**src/rtl/decoder_nx2n_scan_pkg.sv**
```systemverilog
// Shared types and helpers for the N-to-2^N decoder with direct and scan modes.
package decoder_pkg;

  typedef enum logic [1:0] {
    IDLE   = 2'd0,
    DIRECT = 2'd1,
    SCAN   = 2'd2
  } state_e;

  localparam logic MODE_DIRECT = 1'b0;
  localparam logic MODE_SCAN   = 1'b1;

  // Level of an unasserted output bit; replicate across the bus for the full pattern.
  function automatic logic inactive_level(input bit active_low);
    return active_low;
  endfunction

endpackage

```
**src/rtl/decoder_nx2n_scan_if.sv**
```systemverilog
// Control and result bus of the decoder; master drives control, slave returns the decode.
interface decoder_nx2n_scan_if #(parameter int N = 3);
  logic            en;
  logic            mode;
  logic [N-1:0]    sel;
  logic            sel_valid;
  logic [2**N-1:0] y;
  logic            y_valid;
  logic [N-1:0]    idx;
  logic            wrap;

  modport master (output en, mode, sel, sel_valid, input y, y_valid, idx, wrap);
  modport slave  (input en, mode, sel, sel_valid, output y, y_valid, idx, wrap);
endinterface

```
**src/rtl/decoder_nx2n_scan_onehot_dec.sv**
```systemverilog
// Combinational N-to-2^N one-hot decode, bit 0 is the LSB.
module onehot_dec #(
  parameter int N = 3
) (
  input  logic [N-1:0]    idx,
  output logic [2**N-1:0] oh
);
  localparam int W = 2**N;

  for (genvar i = 0; i < W; i++) begin : g_bit
    assign oh[i] = (idx == N'(i));
  end
endmodule

```
**src/rtl/decoder_nx2n_scan.sv**
```systemverilog
// Registered N-to-2^N decoder: host-selected position (DIRECT) or timed sweep (SCAN).
module decoder_nx2n_scan
  import decoder_pkg::*;
#(
  parameter int N          = 3,
  parameter int DWELL      = 2,
  parameter int ACTIVE_LOW = 0
) (
  input logic              clk,
  input logic              rst,
  decoder_nx2n_scan_if.slave bus
);
  localparam int             W     = 2**N;
  localparam int             CW    = $clog2(DWELL + 1);
  localparam logic [CW-1:0]  DW    = CW'(DWELL);
  localparam logic [W-1:0]   INACT = {W{inactive_level(ACTIVE_LOW != 0)}};

  state_e        state_q, state_d;
  logic [N-1:0]  idx_q, idx_d;
  logic [CW-1:0] cnt_q, cnt_d;
  logic          vld_q, vld_d;
  logic          wrap_q, wrap_d;
  logic [W-1:0]  y_q, y_d;
  logic [W-1:0]  oh;

  // State register together with the output registers it qualifies.
  always_ff @(posedge clk) begin
    if (rst) begin
      state_q <= IDLE;
      idx_q   <= '0;
      cnt_q   <= '0;
      vld_q   <= 1'b0;
      wrap_q  <= 1'b0;
      y_q     <= INACT;
    end else begin
      state_q <= state_d;
      idx_q   <= idx_d;
      cnt_q   <= cnt_d;
      vld_q   <= vld_d;
      wrap_q  <= wrap_d;
      y_q     <= y_d;
    end
  end

  always_comb begin
    state_d = IDLE;
    if (bus.en) state_d = (bus.mode == MODE_SCAN) ? SCAN : DIRECT;
  end

  always_comb begin
    idx_d  = idx_q;
    cnt_d  = '0;
    vld_d  = 1'b0;
    wrap_d = 1'b0;
    unique case (state_d)
      DIRECT: begin
        // Holding in DIRECT keeps the last decode; entering without a strobe shows nothing.
        if (bus.sel_valid) begin
          idx_d = bus.sel;
          vld_d = 1'b1;
        end else begin
          vld_d = (state_q == DIRECT) && vld_q;
        end
      end
      SCAN: begin
        vld_d = 1'b1;
        if (state_q != SCAN) begin
          idx_d = '0;
          cnt_d = CW'(1);
        end else if (cnt_q == DW) begin
          idx_d  = idx_q + N'(1);
          cnt_d  = CW'(1);
          wrap_d = (idx_q == '1);
        end else begin
          cnt_d = cnt_q + CW'(1);
        end
      end
      default: ;
    endcase
  end

  onehot_dec #(.N(N)) u_dec (.idx(idx_d), .oh(oh));

  always_comb begin
    y_d = INACT;
    if (vld_d) y_d = (ACTIVE_LOW != 0) ? ~oh : oh;
  end

  assign bus.y       = y_q;
  assign bus.y_valid = vld_q;
  assign bus.idx     = idx_q;
  assign bus.wrap    = wrap_q;
endmodule

```
**src/flat_wrapper.sv**
```systemverilog
// flat-port wrapper written by rule: the top's interface ports become plain ports
module decoder_nx2n_scan_flat import decoder_pkg::*;
#(
  parameter int N          = 3,
  parameter int DWELL      = 2,
  parameter int ACTIVE_LOW = 0
)
  (clk, rst, bus_en, bus_mode, bus_sel, bus_sel_valid, bus_y, bus_y_valid, bus_idx, bus_wrap);
  decoder_nx2n_scan_if #(.N(N)) bus_i ();
  input logic clk;
  input logic rst;
  input wire logic [$bits(bus_i.en)-1:0] bus_en;
  input wire logic [$bits(bus_i.mode)-1:0] bus_mode;
  input wire logic [$bits(bus_i.sel)-1:0] bus_sel;
  input wire logic [$bits(bus_i.sel_valid)-1:0] bus_sel_valid;
  output wire logic [$bits(bus_i.y)-1:0] bus_y;
  output wire logic [$bits(bus_i.y_valid)-1:0] bus_y_valid;
  output wire logic [$bits(bus_i.idx)-1:0] bus_idx;
  output wire logic [$bits(bus_i.wrap)-1:0] bus_wrap;
  assign bus_i.en = bus_en;
  assign bus_i.mode = bus_mode;
  assign bus_i.sel = bus_sel;
  assign bus_i.sel_valid = bus_sel_valid;
  assign bus_y = bus_i.y;
  assign bus_y_valid = bus_i.y_valid;
  assign bus_idx = bus_i.idx;
  assign bus_wrap = bus_i.wrap;
  decoder_nx2n_scan #(.N(N), .DWELL(DWELL), .ACTIVE_LOW(ACTIVE_LOW)) u_core (.clk(clk), .rst(rst), .bus(bus_i));
endmodule
```
**config.mk**
```make
export PLATFORM = ihp-sg13g2
export DESIGN_NAME = decoder_nx2n_scan_flat
export DESIGN_NICKNAME = d
export VERILOG_FILES = /design/src/rtl/decoder_nx2n_scan_pkg.sv /design/src/rtl/decoder_nx2n_scan_if.sv /design/src/rtl/decoder_nx2n_scan_onehot_dec.sv /design/src/rtl/decoder_nx2n_scan.sv /design/src/flat_wrapper.sv
export SDC_FILE = /design/constraint.sdc
export NUM_CORES = 1
export LEC_CHECK = 0
export BUFFER_PORTS_ARGS = -buffer_cell sg13g2_buf_2
export CAP_MARGIN = 15
export CORE_AREA = 18 18 81 84
export DETAILED_ROUTE_END_ITERATION = 16
export DIE_AREA = 0 0 99 102
export GPL_ROUTABILITY_DRIVEN = 0
export GPL_TIMING_DRIVEN = 0
export SLEW_MARGIN = 20
export SYNTH_ARGS = -nofsm -noshare
export SYNTH_HDL_FRONTEND = slang
export SYNTH_SLANG_ARGS = --single-unit
```
**constraint.sdc**
```tcl
create_clock -name clk -period 1.12 [get_ports clk]
set_input_delay 0.056 -clock clk [delete_from_list [all_inputs] [get_ports clk]]
set_output_delay 0.056 -clock clk [all_outputs]
set_load 0.05 [all_outputs]
```
---- Word level (Yosys, flattened, before mapping) ----
Index checks and enable logic that the tools add are counted.
storage, ports and cells
  input port bits ......................... 8
  register bits after elaboration ......... 17
operators by class
  bitwise logic cells ..................... 3
  reductions and logical operators ........ 6
  add/subtract/negate cells ............... 2
  eq/ne operators ......................... 13
  muxes and demuxes ....................... 10
operators with widths
  operator             count
  $eq 3x3->1 const B   5
  $mux 3               3
  $reduce_or 4->1      2
  $eq 3x2->1 const B   2
  $pmux 3 s2           1
  $eq 2x1->1 const B   2
  $eq 2x2->1 const B   2
  $mux 2               2
  $reduce_or 2->1      2
  $add 3x1->3 const B  1
  $eq 3x1->1 const B   1
  $logic_not 3->1      1
  $mux 1               3
  $not 1->1            3
  $add 2x1->2 const B  1
  $ne 2x2->1 const B   1
  $pmux 1 s2           1
  $logic_and 1x1->1    1

---- Depth between registers and ports, before layout ----
  depth after elaboration ................. 6
  mapped depth ............................ 5

---- Cells and area by module ----
A second synthesis with hierarchy kept.
second synthesis, totals
  cell total of the unflattened synthesis .. 81
  area total of the unflattened synthesis .. 1444.1 sq um
by module, submodules not included
  module             cells an instance  sequential area each (sq um)  area an instance (sq um)  instances
  decoder_nx2n_scan  69                 832.8                         1328.0                    1
  onehot_dec         12                 0.0                           116.1                     1

---- Worst setup path before layout ----
OpenSTA, ideal clock, no wires.
  kind .................................... register to register
  from .................................... register u_core.idx_q[0], in the netlist u_core.bus.idx[0]
  to ...................................... register u_core.y_q[4], in the netlist u_core.bus.y[4]
  arrival ................................. 970 ps
  setup time .............................. 143 ps
  stages on the path, launching flop included .. 6
  clock period less this slack ............ 1113 ps
  buffers on the path ..................... 0
  path slack .............................. 7 ps
  cells stage by stage .................... dfrbpq_1 -> nand3b_1 -> nor4_1 -> o21ai_1 -> and2_2 -> nor4_1
on the way
  word-level cells in the longest chain between the ends .. 5
  elaborated cells between the ends (all ways) .. 6
  those cells by class .................... 1 x add/sub; 1 x eq/ne; 4 x mux
ends and longest elaborated chain
  item                    RTL line                            RTL
  from (decl)             decoder_nx2n_scan.sv:19             logic [N-1:0] idx_q, idx_d;
  from (signal assigned)  decoder_nx2n_scan.sv:37             idx_q <= idx_d;
  $add 3x1->3             decoder_nx2n_scan.sv:71             idx_d = idx_q + N'(1);
  $mux 3                  decoder_nx2n_scan.sv:70             end else if (cnt_q == DW) begin
  $mux 3                  decoder_nx2n_scan.sv:67             if (state_q != SCAN) begin
  $pmux 3 s2 (*)          decoder_nx2n_scan.sv:55             unique case (state_d)
  $eq 3x3->1 (*)          decoder_nx2n_scan_onehot_dec.sv:11  assign oh[i] = (idx == N'(i));
  to (signal assigned)    decoder_nx2n_scan.sv:41             y_q <= y_d;
  to (decl)               decoder_nx2n_scan.sv:23             logic [W-1:0] y_q, y_d;
Every way passes the cells marked *; elsewhere a longest branch is shown, timed or not.
A chain may end at the register's enable or synchronous reset.

---- Worst setup path after layout ----
  from .................................... register u_core.state_q[0]
  to ...................................... register u_core.y_q[5], in the netlist u_core.bus.y[5]
on the way
  word-level cells in the longest chain between the ends .. 6
  elaborated cells between the ends (all ways) .. 10
  those cells by class .................... 3 x eq/ne; 4 x mux; 1 x bitwise; 2 x reduce/logical
ends and longest elaborated chain
  item                              RTL line                 RTL
  from (decl)                       decoder_nx2n_scan.sv:18  state_e state_q, state_d;
  from (signal assigned)            decoder_nx2n_scan.sv:36  state_q <= state_d;
  $eq 2x1->1                        decoder_nx2n_scan.sv:62  vld_d = (state_q == DIRECT) && vld_q;
  $logic_and 1x1->1                 decoder_nx2n_scan.sv:62
  $mux 1                            decoder_nx2n_scan.sv:58  if (bus.sel_valid) begin
  $pmux 1 s2                        decoder_nx2n_scan.sv:55
  $not 1->1 (no source line)        --
  $reduce_or 2->1 (no source line)  --
Parallel ways exist; a longest one is shown, timed or not.

==> summary.txt <==
Timing
  – Final WS setup: 0.0657 ns
  – Minimum hold slack: just under 0.04 ns
  – Fin crit share: 0.941
  – Worst Skew: about 0.0064 ns
  – Relative slew margins: 0.937
  – Pins over their fanout limit: 0
  – Max-slew violation count: 0
  – Final setup fails: 0
  – Final Hold Viols: 0
  – Crit path time final: approximately 1.1 ns
  – Top achievable clock speed: 948 MHz
  – Least-Margin Pin Slew: 0.158 ns

Synth
  – Library cells used by synthesis: 25
  – Yosys reg bits: 17
  – Avg Inst Size Synth: 18.4 um^2
  – Sequential element share of the synthesized area: 0.597
  – Synthesis Warnings: 1
  – Synth Cell Area: between 1000 and 1500 um^2
  – Cells after synthesis: 76

Worst setup path
  – Crit path required time: 1.17 ns
  – Top delay family on crit path: simple AND/OR/NAND/NOR gates
  – CP Launch Type: flop
  – CP Data Arrival Time: 1.11 ns
  – CP max stage cell: dfrbpq_2
  – Worst path buffer plus inverter count: 0
  – Delay of the slowest cell on the worst path: 0.20 ns
  – CP Cell Sequence: nand2b_2 > or2_2 > or3_1 > and4_2 > nor4_2
  – Setup crit end kind: flop
  – Crit Path Max Fanout: 5
  – Critical path class: flop to flop

Floorplan
  – Die W: 99 um
  – Core Area: 4010 um^2
  – Initial core utilization: 0.348
  – Total die area: a little over 10000 um^2
  – Row cnt: 17
  – I/O Pins: 21
  – Die H: 102 um
  – # Taps: 0

Clock tree
  – CTS Root Buffer Type: buf_2
  – TritonCTS clock tree: done
  – CTS Sinks: 17
  – Post-CTS Hold Fix Bufs: 0
  – H-tree depth: 2
  – Clock-pin slew on the worst setup and hold paths: 0.05 ns
  – Num CTS Buffers: 5
  – Clock Tree Buf Depth: 2
  – Clk Latency, worst-skew pair: 0.19 ns

GRT
  – GR Util Metal3: 0.0587
  – Grt total ovfl: 0
  – Vias in the first global route: 669
  – GR peak layer: Metal2
  – Gr usage total: 0.0385
  – Initial antenna violation count: 0
  – Largest net degree at the start of global routing: 9
  – Metal2 Use GR: 0.0992
  – GR Layer Usage Metal4: 0
  – Global-route wire length before repair: 4.04 mm

Route
  – Total wire length: 2.60 mm
  – Post-route DRC: 0
  – DR WL/cell: approximately 20 um
  – DRT iter0 DRCs: 70
  – Via Count: 644
  – Pre-Repair DR Iteration Count: 3
  – Antenna viol nets, final: 0
  – Via density: 5.11

Pwr
  – Leakage: 136 nW
  – Maximum vdd drop: 2380 uV
  – PD cells: 612 nW/um^2
  – Pwr Total: roughly 1.2 mW

Hold path
  – Hold WC Path Type: input pin to flop

Placed design
  – # placed instances: 112
  – Hpwl dp: between 1.5 and 2 mm
  – Port Buf Inserts: 20
  – Pre-CTS setup slack: 0.0305 ns

Final layout
  – Fill cells: 264
  – Final core occ: 0.472
  – Ant diodes: 0
  – Area grow syn2layout: 35.6%
  – Final non-filler cell total: 126
  – Share of cells above drive strength 1: 0.357
  – Final #Nets: 133

Run status
  – Outcome: finished, final reports clean

Run
  – Max-Cap Viols: 0
==> kinds of logic after synthesis <==
logic type | share of synthesized area
buffers and inverters | 0.0195
AO/OA/AOI/OAI | 0.0559
flip-flops | 0.597
AND/OR/NAND/NOR | 0.323
other | 0.00520
==> routing by layer <==
layer   vias to the layer above  wire, um
Metal5                        -         0
Metal4                        0        32
Metal3                        6      1060
Metal2                      278      1510
Metal1                      360         -
==> stage by stage <==
step           TNS [ns]  instance area (um^2)
2_1_floorplan         0                  1510
3_3_place_gp          0                  1690
3_5_place_dp          0                  1690
4_1_cts               0                  1750
5_1_grt         -0.0717                  1890
6_report              0                  1890
==> report_power, final <==
group,switching [mW],internal (mW)
Clock,0.131,0.0964
Combinational,0.0583,0.0330
Sequential,0.00502,0.834
Total,0.194,0.963
==> cell type report <==
class / instances / area [um^2] / area share
sequential: 17 / 838 / 0.443
multi-input combinational: 53 / 602 / 0.318
timing repair buffer: 26 / 240 / 0.127
tie: 17 / 123 / 0.0652
clock buffer: 5 / 45.4 / 0.0240
inverter: 5 / 27.2 / 0.0144
clock inverter: 3 / 16.3 / 0.00863
==> placed cells by master (no fill, tap or decap) <==
cell | synthesis | routed
a21o_1 | 1 | 1
nor3_2 | 0 | 2
nand2_1 | 4 | 3
buf_2 | 0 | 25
or3_1 | 1 | 1
tiehi | 1 | 17
dfrbpq_2 | 0 | 3
nor4_1 | 7 | 2
a22oi_1 | 1 | 1
nor2_1 | 5 | 5
or2_2 | 2 | 2
dfrbpq_1 | 17 | 14
and4_1 | 1 | 1
nand3_1 | 1 | 1
and2_2 | 1 | 2
nand2_2 | 1 | 2
and4_2 | 1 | 1
or2_1 | 1 | 1
inv_1 | 5 | 8
nor2b_1 | 3 | 3
nor3_1 | 5 | 3
nand3b_1 | 4 | 4
and2_1 | 4 | 3
o21ai_1 | 4 | 4
nor4_2 | 0 | 5
a21oi_1 | 2 | 2
buf_4 | 0 | 2
nand2b_1 | 2 | 2
buf_1 | 0 | 4
nand2b_2 | 1 | 1
nand4_1 | 1 | 1
==> worst reg2reg max path, stage by stage (launching register included) <==
cell	delay [ns]
dfrbpq_2	0.20
nand2b_2	0.13
or2_2	0.17
or3_1	0.16
and4_2	0.14
nor4_2	0.13
==> final timing paths <==
| path | start | end | slack (ns) | cells past startpoint |
|---|---|---|---|---|
| min reg2reg | u_core.cnt_q[1]$_SDFF_PP0_ | u_core.cnt_q[1]$_SDFF_PP0_ | 0.29 | 1 |
| max | u_core.state_q[0]$_SDFF_PP0_ | u_core.bus.y[5]$_SDFF_PP0_ | 0.07 | 5 |
| max reg2reg | u_core.state_q[0]$_SDFF_PP0_ | u_core.bus.y[5]$_SDFF_PP0_ | 0.07 | 5 |
| min | rst | u_core.bus.idx[1]$_SDFF_PP0_ | 0.04 | 2 |
==> flip-flops by register name, indices dropped and copies added, names as in the netlist <==
signal              count
u_core.bus.idx          3
u_core.bus.wrap         1
u_core.bus.y            8
u_core.bus.y_valid      1
u_core.cnt_q            2
u_core.state_q          2
==> Yosys cell counts <==
cell type | count | share of area
nor3_1 | 5 | 0.033
a21oi_1 | 2 | 0.013
a22oi_1 | 1 | 0.0078
nand2b_2 | 1 | 0.010
tiehi | 1 | 0.0052
inv_1 | 5 | 0.020
o21ai_1 | 4 | 0.026
nand2_2 | 1 | 0.0078
and4_1 | 1 | 0.010
or2_2 | 2 | 0.016
and4_2 | 1 | 0.012
or2_1 | 1 | 0.0065
nand2_1 | 4 | 0.021
dfrbpq_1 | 17 | 0.60
and2_1 | 4 | 0.026
nand3b_1 | 4 | 0.036
nor4_1 | 7 | 0.055
or3_1 | 1 | 0.0091
nor2b_1 | 3 | 0.020
nand4_1 | 1 | 0.0078
nand3_1 | 1 | 0.0065
nor2_1 | 5 | 0.026
nand2b_1 | 2 | 0.013
a21o_1 | 1 | 0.0091
and2_2 | 1 | 0.0078
==> timing repair <==
item	in CTS	in global routing
setup buffers	0	6
gates resized for setup	0	12
endpoints found under the setup margin	0	7
Note: power is estimated with default switching activity, not from simulation.
